### src/rtl/dmem_arbiter.sv
// dmem_arbiter: N-requester access arbiter in front of a single-port data memory.
// Grants one requester per cycle, either a forced select (mode=0) or round-robin
// with burst hold (mode=1). The accepted access is registered onto the mem_* port,
// and read data returns to the owning requester as a one-hot rvalid strobe.
// Ports:
//   clk, rst             clock, asynchronous active-high reset
//   mode, force_sel      0 = forced select of force_sel, 1 = round-robin
//   req, we              per-requester request (held until gnt) and write enable
//   addr, wdata          packed per-requester address / write data (i at [i*W +: W])
//   gnt                  one-hot grant, combinational from req and arbiter state
//   rvalid, rdata        one-hot read-return strobe and its data
//   mem_en/we/addr/wdata registered memory command
//   mem_rdata            memory read data, RD_LAT cycles after mem_en
module dmem_arbiter #(
    parameter int unsigned ADDR_W    = 16,
    parameter int unsigned DATA_W    = 16,
    parameter int unsigned N_REQ     = 4,
    parameter int unsigned RD_LAT    = 1,
    parameter int unsigned MAX_BURST = 4
) (
    input  logic                       clk,
    input  logic                       rst,
    input  logic                       mode,
    input  logic [$clog2(N_REQ)-1:0]   force_sel,
    input  logic [N_REQ-1:0]           req,
    input  logic [N_REQ-1:0]           we,
    input  logic [N_REQ*ADDR_W-1:0]    addr,
    input  logic [N_REQ*DATA_W-1:0]    wdata,
    output logic [N_REQ-1:0]           gnt,
    output logic [N_REQ-1:0]           rvalid,
    output logic [DATA_W-1:0]          rdata,
    output logic                       mem_en,
    output logic                       mem_we,
    output logic [ADDR_W-1:0]          mem_addr,
    output logic [DATA_W-1:0]          mem_wdata,
    input  logic [DATA_W-1:0]          mem_rdata
);

    localparam int unsigned SEL_W = $clog2(N_REQ);
    localparam int unsigned NSEL  = 1 << SEL_W;
    localparam int unsigned CNT_W = 4;
    localparam logic [CNT_W-1:0] BURST_MAX = CNT_W'(MAX_BURST);

    typedef enum logic {
        IDLE = 1'b0,
        OWN  = 1'b1
    } state_t;

    state_t             state;
    logic [SEL_W-1:0]   owner;
    logic [SEL_W-1:0]   rr_ptr;
    logic [CNT_W-1:0]   count;
    logic               mode_q;
    logic [SEL_W-1:0]   fsel_q;

    // Read-return pipe: stages 0..RD_LAT-1 here, final stage is the rvalid register.
    logic [RD_LAT-1:0]  pv;
    logic [SEL_W-1:0]   pidx [RD_LAT];

    logic               chg;
    logic               own_act;
    logic [SEL_W-1:0]   start;
    int unsigned        span;
    logic [N_REQ-1:0]   owner_oh;
    logic               others;
    logic [NSEL-1:0]    req_ext;
    logic [NSEL-1:0]    we_ext;
    logic [NSEL-1:0]    sel_ok;
    logic               sel_v;
    logic [SEL_W-1:0]   sel_idx;
    logic               hold;
    logic               gnt_any;
    logic [SEL_W-1:0]   gnt_idx;
    logic               push;

    function automatic logic [SEL_W-1:0] wrap_inc(input logic [SEL_W-1:0] x);
        if (32'(x) == N_REQ - 1) return '0;
        return x + SEL_W'(1);
    endfunction

    function automatic logic [SEL_W-1:0] idx_add(input logic [SEL_W-1:0] base,
                                                 input int unsigned k);
        int unsigned s;
        s = 32'(base) + k;
        if (s >= N_REQ) s = s - N_REQ;
        return SEL_W'(s);
    endfunction

    // Grant selection for both modes.
    always_comb begin
        chg      = (mode != mode_q) || (force_sel != fsel_q);
        // A mode or force_sel change ends the burst in the same cycle.
        own_act  = (state == OWN) && !chg;
        // Search origin: one past the owner when leaving it, else the rr pointer.
        start    = (state == OWN) ? wrap_inc(owner) : rr_ptr;
        span     = own_act ? N_REQ - 1 : N_REQ;
        req_ext  = NSEL'(req);
        we_ext   = NSEL'(we);
        owner_oh = '0;
        sel_ok   = '0;
        sel_v    = 1'b0;
        sel_idx  = '0;
        hold     = 1'b0;
        gnt_any  = 1'b0;
        gnt_idx  = '0;
        gnt      = '0;

        for (int unsigned i = 0; i < N_REQ; i++) begin
            owner_oh[i] = (32'(owner) == i);
        end
        for (int unsigned i = 0; i < NSEL; i++) begin
            sel_ok[i] = (i < N_REQ);
        end
        others = |(req & ~owner_oh);

        for (int unsigned k = 0; k < N_REQ; k++) begin
            if (!sel_v && (k < span) && req_ext[idx_add(start, k)]) begin
                sel_v   = 1'b1;
                sel_idx = idx_add(start, k);
            end
        end

        hold = mode && own_act && req_ext[owner] && ((count < BURST_MAX) || !others);

        if (mode) begin
            if (hold) begin
                gnt_any = 1'b1;
                gnt_idx = owner;
            end else if (sel_v) begin
                gnt_any = 1'b1;
                gnt_idx = sel_idx;
            end
        end else if (sel_ok[force_sel] && req_ext[force_sel]) begin
            gnt_any = 1'b1;
            gnt_idx = force_sel;
        end

        if (rst) gnt_any = 1'b0;

        for (int unsigned i = 0; i < N_REQ; i++) begin
            gnt[i] = gnt_any && (32'(gnt_idx) == i);
        end

        push = gnt_any && !we_ext[gnt_idx];
    end

    // Round-robin FSM: owner, burst count and rotation pointer.
    always_ff @(posedge clk or posedge rst) begin
        if (rst) begin
            state  <= IDLE;
            owner  <= '0;
            rr_ptr <= '0;
            count  <= '0;
            mode_q <= 1'b0;
            fsel_q <= '0;
        end else begin
            mode_q <= mode;
            fsel_q <= force_sel;
            if ((state == OWN) && !hold) rr_ptr <= wrap_inc(owner);
            if (!mode) begin
                state <= IDLE;
                count <= '0;
            end else if (hold) begin
                if (count < BURST_MAX) count <= count + CNT_W'(1);
            end else if (sel_v) begin
                state <= OWN;
                owner <= sel_idx;
                count <= CNT_W'(1);
            end else begin
                state <= IDLE;
                count <= '0;
            end
        end
    end

    // Memory command register; address and data hold when idle.
    always_ff @(posedge clk or posedge rst) begin
        if (rst) begin
            mem_en    <= 1'b0;
            mem_we    <= 1'b0;
            mem_addr  <= '0;
            mem_wdata <= '0;
        end else if (gnt_any) begin
            mem_en    <= 1'b1;
            mem_we    <= we_ext[gnt_idx];
            mem_addr  <= addr[32'(gnt_idx)*ADDR_W +: ADDR_W];
            mem_wdata <= wdata[32'(gnt_idx)*DATA_W +: DATA_W];
        end else begin
            mem_en    <= 1'b0;
            mem_we    <= 1'b0;
        end
    end

    // Read-return tag pipe, RD_LAT+1 stages from grant to rvalid.
    always_ff @(posedge clk or posedge rst) begin
        if (rst) begin
            pv     <= '0;
            rvalid <= '0;
            for (int unsigned k = 0; k < RD_LAT; k++) pidx[k] <= '0;
        end else begin
            pv[0]   <= push;
            pidx[0] <= gnt_idx;
            for (int unsigned k = 1; k < RD_LAT; k++) begin
                pv[k]   <= pv[k-1];
                pidx[k] <= pidx[k-1];
            end
            for (int unsigned i = 0; i < N_REQ; i++) begin
                rvalid[i] <= pv[RD_LAT-1] && (32'(pidx[RD_LAT-1]) == i);
            end
        end
    end

    // Read data is the memory output in the rvalid cycle, zero otherwise.
    assign rdata = (|rvalid) ? mem_rdata : '0;

endmodule

### config.mk
export PLATFORM = ihp-sg13g2
export DESIGN_NAME = dmem_arbiter
export DESIGN_NICKNAME = d
export VERILOG_FILES = /design/src/rtl/dmem_arbiter.sv
export SDC_FILE = /design/constraint.sdc
export NUM_CORES = 1
export LEC_CHECK = 0
export BUFFER_PORTS_ARGS = -buffer_cell sg13g2_buf_2
export CAP_MARGIN = 20
export CORE_MARGIN = 22
export CORE_UTILIZATION = 35
export CTS_CLUSTER_DIAMETER = 40
export DETAILED_ROUTE_END_ITERATION = 6
export PLACE_DENSITY = 0.74
export SLEW_MARGIN = 25
export SYNTH_ARGS = -nofsm -noshare
export SYNTH_HDL_FRONTEND = slang
export SYNTH_SLANG_ARGS = --single-unit
### constraint.sdc
create_clock -name clk -period 1.74 [get_ports clk]
set_input_delay 0.087 -clock clk [delete_from_list [all_inputs] [get_ports clk]]
set_output_delay 0.087 -clock clk [all_outputs]
set_load 0.005 [all_outputs]
## Word-level counts from Yosys, hierarchy flattened

Index checks and enable logic that the tools add are counted.

- Bits in registers: 53
- Input port bits: 157
- Output and inout port bits: 58

- Add/subtract/negate cells: 9
- Order comparisons: 16
- Eq/ne operators: 13
- Shift-type cells: 2
- Mux-type cells: 53
- Bitwise gates (word level): 3
- Reduce and logical (&&, ||, !) cells: 37

Operators with widths:

| kind | count |
|---|---|
| 64-bit by 7-bit indexed part select with 16-bit output | 2 |
| 2-bit 2-to-1 mux | 16 |
| 1-bit 2-to-1 mux | 24 |
| 1-bit logical AND | 22 |
| 2-bit by 3-bit < comparator with 1-bit output (second input constant) | 7 |
| 1-bit binary-select mux with 2-bit select | 8 |
| 16-bit 2-to-1 mux | 1 |
| 2-bit equality test (second input constant) | 6 |
| 4-bit 2-to-1 mux | 3 |
| 3-bit >= comparator (second input constant) | 3 |
| 4-bit OR reduction | 2 |
| 2-bit by 1-bit subtractor with 2-bit output (second input constant) | 4 |
| 1-bit zero test | 7 |
| 2-bit by 2-bit adder with 3-bit output (second input constant) | 2 |
| 2-bit by 1-bit equality test with 1-bit output (second input constant) | 3 |
| 2-bit zero test | 3 |
| 1-bit by 3-bit < comparator with 1-bit output (first input constant) | 2 |
| 2-bit by 3-bit < comparator with 1-bit output (first input constant) | 2 |
| 4-bit by 1-bit adder with 4-bit output (second input constant) | 1 |
| 4-bit AND | 1 |
| 4-bit by 3-bit < comparator with 1-bit output (second input constant) | 1 |
| 4-bit NOT | 1 |
| 2-bit by 1-bit adder with 3-bit output (second input constant) | 1 |
| 2-bit by 3-bit >= comparator with 1-bit output (second input constant) | 1 |
| 9 further kinds | 10 |

## Logic depth before layout (Yosys ltp)

Gate-level depths: netlist of the first run.

- Word-level depth: 29
- Mapped depth: 14
- Gate-level depth less buffers: 9

## Worst setup path after synthesis of the first run

No wires, ideal clock.

- Path type: register to register
- Start: register state
- End: register mem_addr[0]
- Arrival time: 1567 ps
- Required time: 1602 ps
- Path slack: 35 ps
- Cell stages (with the launch flop): 14
- Path buffers: 5
- Cells stage by stage: dfrbpq_1 -> buf_8 -> buf_16 -> nor2b_2 -> nor2_1 -> mux4_1 -> a221oi_1 -> a21o_1 -> buf_8 -> inv_8 -> and2_1 -> buf_8 -> buf_16 -> a221oi_1

- Cells in the longest elaborated chain, start to end: 23
- Elaborated cells on any way between the ends: 59
- Classes of those cells: add/sub: 7; order compare: 8; shift: 1; mux: 29; reduce/logical: 14

Ends and longest elaborated chain:

| element | line | source |
|---|---|---|
| start, declared | 49 | `state_t state;` |
| start signal, assigned | 150 | `state <= IDLE;` |
| start signal, assigned | 161 | `state <= IDLE;` |
| start signal, assigned | 166 | `state <= OWN;` |
| 2-bit 2-to-1 mux | 95 | `start = (state == OWN) ? wrap_inc(owner) : rr_ptr;` |
| 2-bit by 3-bit >= comparator with 1-bit output or 2-bit by 1-bit subtractor with 2-bit output (tied branches) | 85 | `if (s >= N_REQ) s = s - N_REQ;` |
| 2-bit 2-to-1 mux | 85 |  |
| 1-bit binary-select mux with 2-bit select | 117 | `if (!sel_v && (k < span) && req_ext[idx_add(start, k)]) begin` |
| 1-bit 2-to-1 mux (not written as such) | 117 |  |
| 1-bit logical AND | 117 |  |
| 1-bit 2-to-1 mux | 117 |  |
| 1-bit zero test | 117 |  |
| [6 not listed] | n/a |  |
| 1-bit 2-to-1 mux | 117 |  |
| 1-bit zero test | 117 |  |
| 1-bit logical AND (2 in series) | 117 |  |
| 2-bit 2-to-1 mux or 1-bit 2-to-1 mux (tied branches) | 117 |  |
| 2-bit 2-to-1 mux or 1-bit 2-to-1 mux (tied branches) | 129 | `end else if (sel_v) begin` |
| 2-bit 2-to-1 mux or 1-bit 2-to-1 mux (tied branches) | 126 | `if (hold) begin` |
| 2-bit 2-to-1 mux or 1-bit 2-to-1 mux (tied branches) | 125 | `if (mode) begin` |
| 64-bit by 7-bit indexed part select with 16-bit output or 1-bit 2-to-1 mux (tied branches) | 186, 138 |  |
| end signal, assigned | 186 | `mem_addr <= addr[32'(gnt_idx)*ADDR_W +: ADDR_W];` |
| end, declared | 34 | `output logic [ADDR_W-1:0] mem_addr,` |

Several ways; a longest one is shown, not always the timed one. The select of a mux whose other input is x is not followed.
A chain may end at the register's enable or synchronous reset.

## Worst setup path after layout of the first run

- Start: register state
- End: output port gnt[2]

- Cells in the longest elaborated chain, start to end: 24
- Elaborated cells on any way between the ends: 60
- Classes of those cells: add/sub: 7; order compare: 8; eq/ne: 1; mux: 29; reduce/logical: 15

Ends and longest elaborated chain:

| element | line | source |
|---|---|---|
| 2-bit 2-to-1 mux | 95 |  |
| 2-bit by 3-bit >= comparator with 1-bit output or 2-bit by 1-bit subtractor with 2-bit output (tied branches) | 85 |  |
| 2-bit 2-to-1 mux | 85 |  |
| 1-bit binary-select mux with 2-bit select | 117 |  |
| 1-bit 2-to-1 mux (not written as such) | 117 |  |
| 1-bit logical AND | 117 |  |
| 1-bit 2-to-1 mux | 117 |  |
| 1-bit zero test | 117 |  |
| [8 not listed] | n/a |  |
| 1-bit logical AND (2 in series) | 117 |  |
| 2-bit 2-to-1 mux or 1-bit 2-to-1 mux (tied branches) | 117 |  |
| 2-bit 2-to-1 mux | 129 |  |
| 2-bit 2-to-1 mux * | 126 |  |
| 2-bit 2-to-1 mux * | 125 |  |
| net gnt_idx[1] | 73 | `logic [SEL_W-1:0] gnt_idx;` |
| 2-bit equality test * | 141 | `gnt[i] = gnt_any && (32'(gnt_idx) == i);` |
| 1-bit logical AND * | 141 |  |
| end, declared | 29 | `output logic [N_REQ-1:0] gnt,` |

Mark *: on every way through the listed nets, which the timed path passes. The rest lies on a longest branch. The select of a mux whose other input is x is not followed.

==> flow_summary.json, run 1 <==
{
  "place_area_um2": 9360,
  "synth-main-ff-cell": "dfrbpq_1",
  "core-area_um2": 19700,
  "rows": 37,
  "numCtsBuffers": 9,
  "ys_types": 37,
  "wl_metal4_um": 1040,
  "start_util": 0.355,
  "clock_sinks": 53,
  "post-route-cell-area_um2": 10600,
  "total_power_mw": 6.52,
  "final_util": 0.539,
  "cts_tree": "built",
  "root_buffer": "buf_8",
  "worst_path_most_repeated_cell": "buf_2",
  "first_global_vias": 4884,
  "min_path_cells": 2,
  "crit_arrival_ns": 1.82,
  "drv_fanout": 0,
  "drc": 0,
  "worst_slew_pin_slew_ns": 0.293,
  "crit_fanout": 8,
  "drt-pass1-iter-count": 4,
  "cp-end-kind": "output pin",
  "htree_num_levels": 3,
  "diodes": 0,
  "syn2layout_area_growth_pct": 51.7,
  "ir_worst_vdd_mv": 5.06,
  "final_hold_viol_count": 0,
  "run_status": "finished with violations",
  "reg2reg_depth": 14,
  "path_class": "register to output pin",
  "crit_family": "compound AO/OA/AOI/OAI gates",
  "period_needed_ns": 1.91,
  "grt_use_total": 0.0901,
  "drt_iter0_markers": 244,
  "wl_per_cell_um": 30.3,
  "seq_area_frac_synth": 0.370,
  "startpoint_type": "register",
  "die_area_um2": 34400,
  "p_per_area_nw_per_um2": 612,
  "antenna_found_initial": 0,
  "critical_path.max_stage_delay_ns": 0.22,
  "fmax_ghz": 0.524,
  "clock_latency_ns": 0.18,
  "grt.overflow.total": 0,
  "crit_chain": "buf_8, nand3b_1, a21o_1, buf_2, a21o_1, a221oi_1, o21ai_1, buf_1, nand2_2, and2_2, buf_2, and2_1, buf_2",
  "layout-drive-gt1-share": 0.402,
  "setup_viol": 38,
  "period_share": 1.10,
  "drt-metal2-wl_um": 12200,
  "die_y_um": 186,
  "place_congestion": 0.629,
  "final_cells": 799,
  "fin_nets": 955,
  "hpwl_um": 19500,
  "grt_max_degree": 9,
  "required_ns": 1.65,
  "worst_clock_skew_ns": 0.00495,
  "layout_common_cells": "buf_2 (241), buf_1 (102), dfrbpq_1 (48)",
  "violations": "setup timing",
  "crit_slowest_cell": "dfrbpq_2",
  "cp.buffers_inverters": 5,
  "io_pins": 215,
  "syn-cell-area_um2": 7020,
  "synth_fp_nets": 606,
  "final_common_cell": "buf_2",
  "ys_ff_latch": 53,
  "nWellTaps": 0,
  "cap_violations": 0,
  "place_inst": 743,
  "die_w_um": 186,
  "dr_wl_metal3_um": 11000,
  "routed_via_density": 6.02,
  "path_clk_slew_ns": 0.03,
  "syn_area_per_cell_um2": 15.6,
  "grt_pass1_wl_um": 34500,
  "route.vias.total": 4811,
  "leakagePower_nw": 660,
  "drv_slew": 0,
  "fin_ws_ns": -0.168,
  "yosysWarnings": 1,
  "rsz0062_at_grt": "yes",
  "fill_cells": 1116,
  "hold_path.class": "input port to register",
  "synth_cells": 449,
  "cp.depth": 13,
  "finalWirelength_um": 24200,
  "port_buffers": 214,
  "clk_path_buf_depth": 2,
  "ant_nets": 0,
  "relSlewSlack": 0.883,
  "place_ws_ns": -0.245
}
[flip-flops by register name, indices dropped and copies added, names as in the netlist]
| signal | count |
|---|---|
| mode_q | 1 |
| pv | 1 |
| count | 4 |
| mem_we | 1 |
| rr_ptr | 2 |
| state | 1 |
| pidx | 2 |
| mem_wdata | 16 |
| mem_addr | 16 |
| fsel_q | 2 |
| mem_en | 1 |
| rvalid | 4 |
| owner | 2 |
[cell type report]
type                       instances  area [um^2]  area share
clock buffer                       9          212      0.0199
clock inverter                     3         16.3     0.00153
inverter                          13          114      0.0107
multi-input combinational        337         3650       0.343
sequential                        53         2610       0.245
timing repair buffer             384         4040       0.380
[cells by family after synthesis]
family / share of synthesized area
xor+xnor: 0.0145
buf+inv: 0.117
compound gates: 0.216
simple gates: 0.255
mux: 0.0266
flops: 0.370
[report_power, final]
group	internal [mW]	switching, mW
combinational	1.89	1.47
sequential	2.28	0.205
clock	0.386	0.295
total	4.55	1.97
[path summary, 6_finish.rpt]
kind | start | slack, ns | end
max in group asynchronous | rst | 1.06 | mem_wdata[4]
worst max register to register | state | -0.12 | mem_wdata[4]
worst max-delay path | state | -0.17 | gnt[2]
min in group asynchronous | rst | 0.38 | state
worst min-delay path | force_sel[1] | 0.14 | fsel_q[1]
worst min register to register | pidx[1] | 0.27 | rvalid[0]
[cells in the mapped netlist, drive strengths merged, types with 13 or more instances]
master  number  share of area
and2        39          0.050
nor2b       25          0.034
a221oi      37          0.077
a21oi       15          0.020
dfrbpq      53           0.37
buf         46           0.10
or3         33          0.060
a22oi       34          0.053
nor2        46          0.049
o21ai       42          0.054
inv         13          0.016
nand2       13          0.013
[stage by stage]
step,setup TNS (ns),hold slack [ns]
finish,-3.21,0.138
global route,-7.87,0.126
CTS,-1.01,0.124
detailed placement,-6.64,0.257
global placement,-3.59,0.253
floorplan,0,0.119
[per-layer routing]
layer,GRT usage,vias to the layer above,part of all wire
Metal2,0.219,2259,0.50
Metal3,0.147,181,0.45
Metal5,0,-,0
Metal1,-,2371,-
Metal4,0.00318,0,0.043
[timing repair]
action | 4_1_cts | 5_1_grt
pin swaps | 38 | 50
hold buffers | 0 | 0
setup endpoints to repair | 39 | 42
setup buffers | 55 | 12
resized for setup | 54 | 40
No activity file was read; power rests on OpenSTA's default activity.
==> inputs of run 2 (changes only) <==
--- a/config.mk
+++ b/config.mk
@@ -12,6 +12,7 @@
 export CTS_CLUSTER_DIAMETER = 40
 export DETAILED_ROUTE_END_ITERATION = 6
 export PLACE_DENSITY = 0.74
+export RECOVER_POWER = 25
 export SLEW_MARGIN = 25
 export SYNTH_ARGS = -nofsm -noshare
 export SYNTH_HDL_FRONTEND = slang
==> flow_summary.json, run 2 (synthesized netlist as in run 1, its figures left out) <==
{
  "worst_slew_pin_slew_ns": 0.293,
  "run_status": "finished with violations",
  "worst_clock_skew_ns": 0.00570,
  "diodes": 0,
  "die_y_um": 186,
  "crit_fanout": 8,
  "leakagePower_nw": 660,
  "clk_path_buf_depth": 2,
  "cap_violations": 0,
  "numCtsBuffers": 9,
  "fmax_ghz": 0.524,
  "antenna_found_initial": 0,
  "ant_nets": 0,
  "final_hold_viol_count": 0,
  "final_common_cell": "buf_2",
  "hold_buffers": 0,
  "rsz0062_at_grt": "yes",
  "core-area_um2": 19700,
  "top_regs": "mem_addr (16), mem_wdata (16)",
  "violations": "setup timing",
  "final_util": 0.538,
  "fin_nets": 955,
  "hp-start": "force_sel[1]",
  "route.vias.total": 4789,
  "dr_wl_metal3_um": 10900,
  "port_buffers": 214,
  "rows": 37,
  "routed_via_density": 5.99,
  "path_clk_slew_ns": 0.03,
  "start_util": 0.355,
  "first_global_vias": 4884,
  "place_congestion": 0.629,
  "hold_path.class": "input port to register",
  "reg2reg_depth": 15,
  "die_area_um2": 34400,
  "layout_common_cells": "buf_2 (225), buf_1 (118), dfrbpq_1 (48)",
  "path_class": "register to output pin",
  "grt.overflow.total": 0,
  "fin_ws_ns": -0.167,
  "drt_iter0_markers": 230,
  "nWellTaps": 0,
  "ir_worst_vdd_mv": 5.03,
  "io_pins": 215,
  "crit_start": "state",
  "relSlewSlack": 0.883,
  "reg2reg_setup_slack_ns": -0.14,
  "syn2layout_area_growth_pct": 51.3,
  "p_per_area_nw_per_um2": 612,
  "tns_ns": -3.38,
  "finalWirelength_um": 24200,
  "total_power_mw": 6.50,
  "rr_startpoint": "state",
  "wl_metal4_um": 1020,
  "cp-endpoint": "gnt[2]",
  "hpwl_um": 19500,
  "required_ns": 1.65,
  "clock_latency_ns": 0.18,
  "wl_per_cell_um": 30.2,
  "startpoint_type": "register",
  "worstReg2RegEnd": "mem_wdata[4]",
  "layout-drive-gt1-share": 0.382,
  "grt_use_total": 0.0901,
  "cp-end-kind": "output pin",
  "root_buffer": "buf_8",
  "drv_fanout": 0,
  "setup_viol": 38,
  "crit_arrival_ns": 1.82,
  "period_needed_ns": 1.91,
  "drt-metal2-wl_um": 12300,
  "grt_max_degree": 9,
  "drc": 0,
  "drt-pass1-iter-count": 4,
  "clock_sinks": 53,
  "period_share": 1.10,
  "grt_pass1_wl_um": 34500,
  "htree_num_levels": 3,
  "die_w_um": 186,
  "drv_slew": 0,
  "cts_tree": "built"
}
## run 2: report_power, final
group / switching [mW] / internal, mW / total, mW
Clock: 0.296 / 0.386 / 0.683
Sequential: 0.203 / 2.28 / 2.48
Combinational: 1.47 / 1.87 / 3.34
## run 2: routing by layer
| metal | share of wire | vias up | GRT usage |
|---|---|---|---|
| Metal3 | 0.45 | 161 | 0.147 |
| Metal5 | 0.00062 | - | 0 |
| Metal1 | - | 2372 | - |
| Metal4 | 0.042 | 2 | 0.00318 |
| Metal2 | 0.51 | 2254 | 0.219 |
## run 2: stage by stage
| step | setup WS (ns) | hold slack (ns) | std cells | area (um^2) |
|---|---|---|---|---|
| floorplan | 0.0346 | 0.119 | 449 | 7020 |
| global placement | -0.132 | 0.253 | 743 | 9360 |
| detailed placement | -0.245 | 0.257 | 743 | 9360 |
| CTS | -0.101 | 0.124 | 802 | 10300 |
| global route | -0.291 | 0.139 | 799 | 10600 |
| finish | -0.167 | 0.140 | 799 | 10600 |
## run 2: area by class of cell
type	count	area (um^2)
Sequential cell	53	2610
Clock buffer	9	212
Multi-Input combinational cell	337	3650
Timing Repair Buffer	384	4020
Clock inverter	3	16.3
Inverter	13	114
Fill cell	1123	9120
## run 2: worst min path at each step
stage,slack [ns],cells after the start,to
3_3_place_gp,0.25,1,rvalid[0]
5_1_grt,0.14,3,mem_wdata[13]
2_1_floorplan,0.12,0,fsel_q[0]
6_report,0.14,2,fsel_q[1]
3_5_place_dp,0.26,1,rvalid[0]
4_1_cts,0.12,2,fsel_q[1]
## run 2: repair_timing
action / CTS / global route
setup buffers: 55 / 12
resized for setup: 54 / 40
endpoints found under the setup margin: 39 / 42
pin swaps: 38 / 50
## run 2: worst max-delay path, cell delays in order, from the launching register on
cell and delay, ns:
dfrbpq_2 0.22, buf_8 0.10, nand3b_1 0.14, a21o_1 0.17
buf_2 0.09, a21o_1 0.11, a221oi_1 0.16, o21ai_1 0.10
buf_1 0.09, nand2_2 0.05, and2_2 0.14, buf_2 0.09
and2_1 0.09, buf_2 0.08
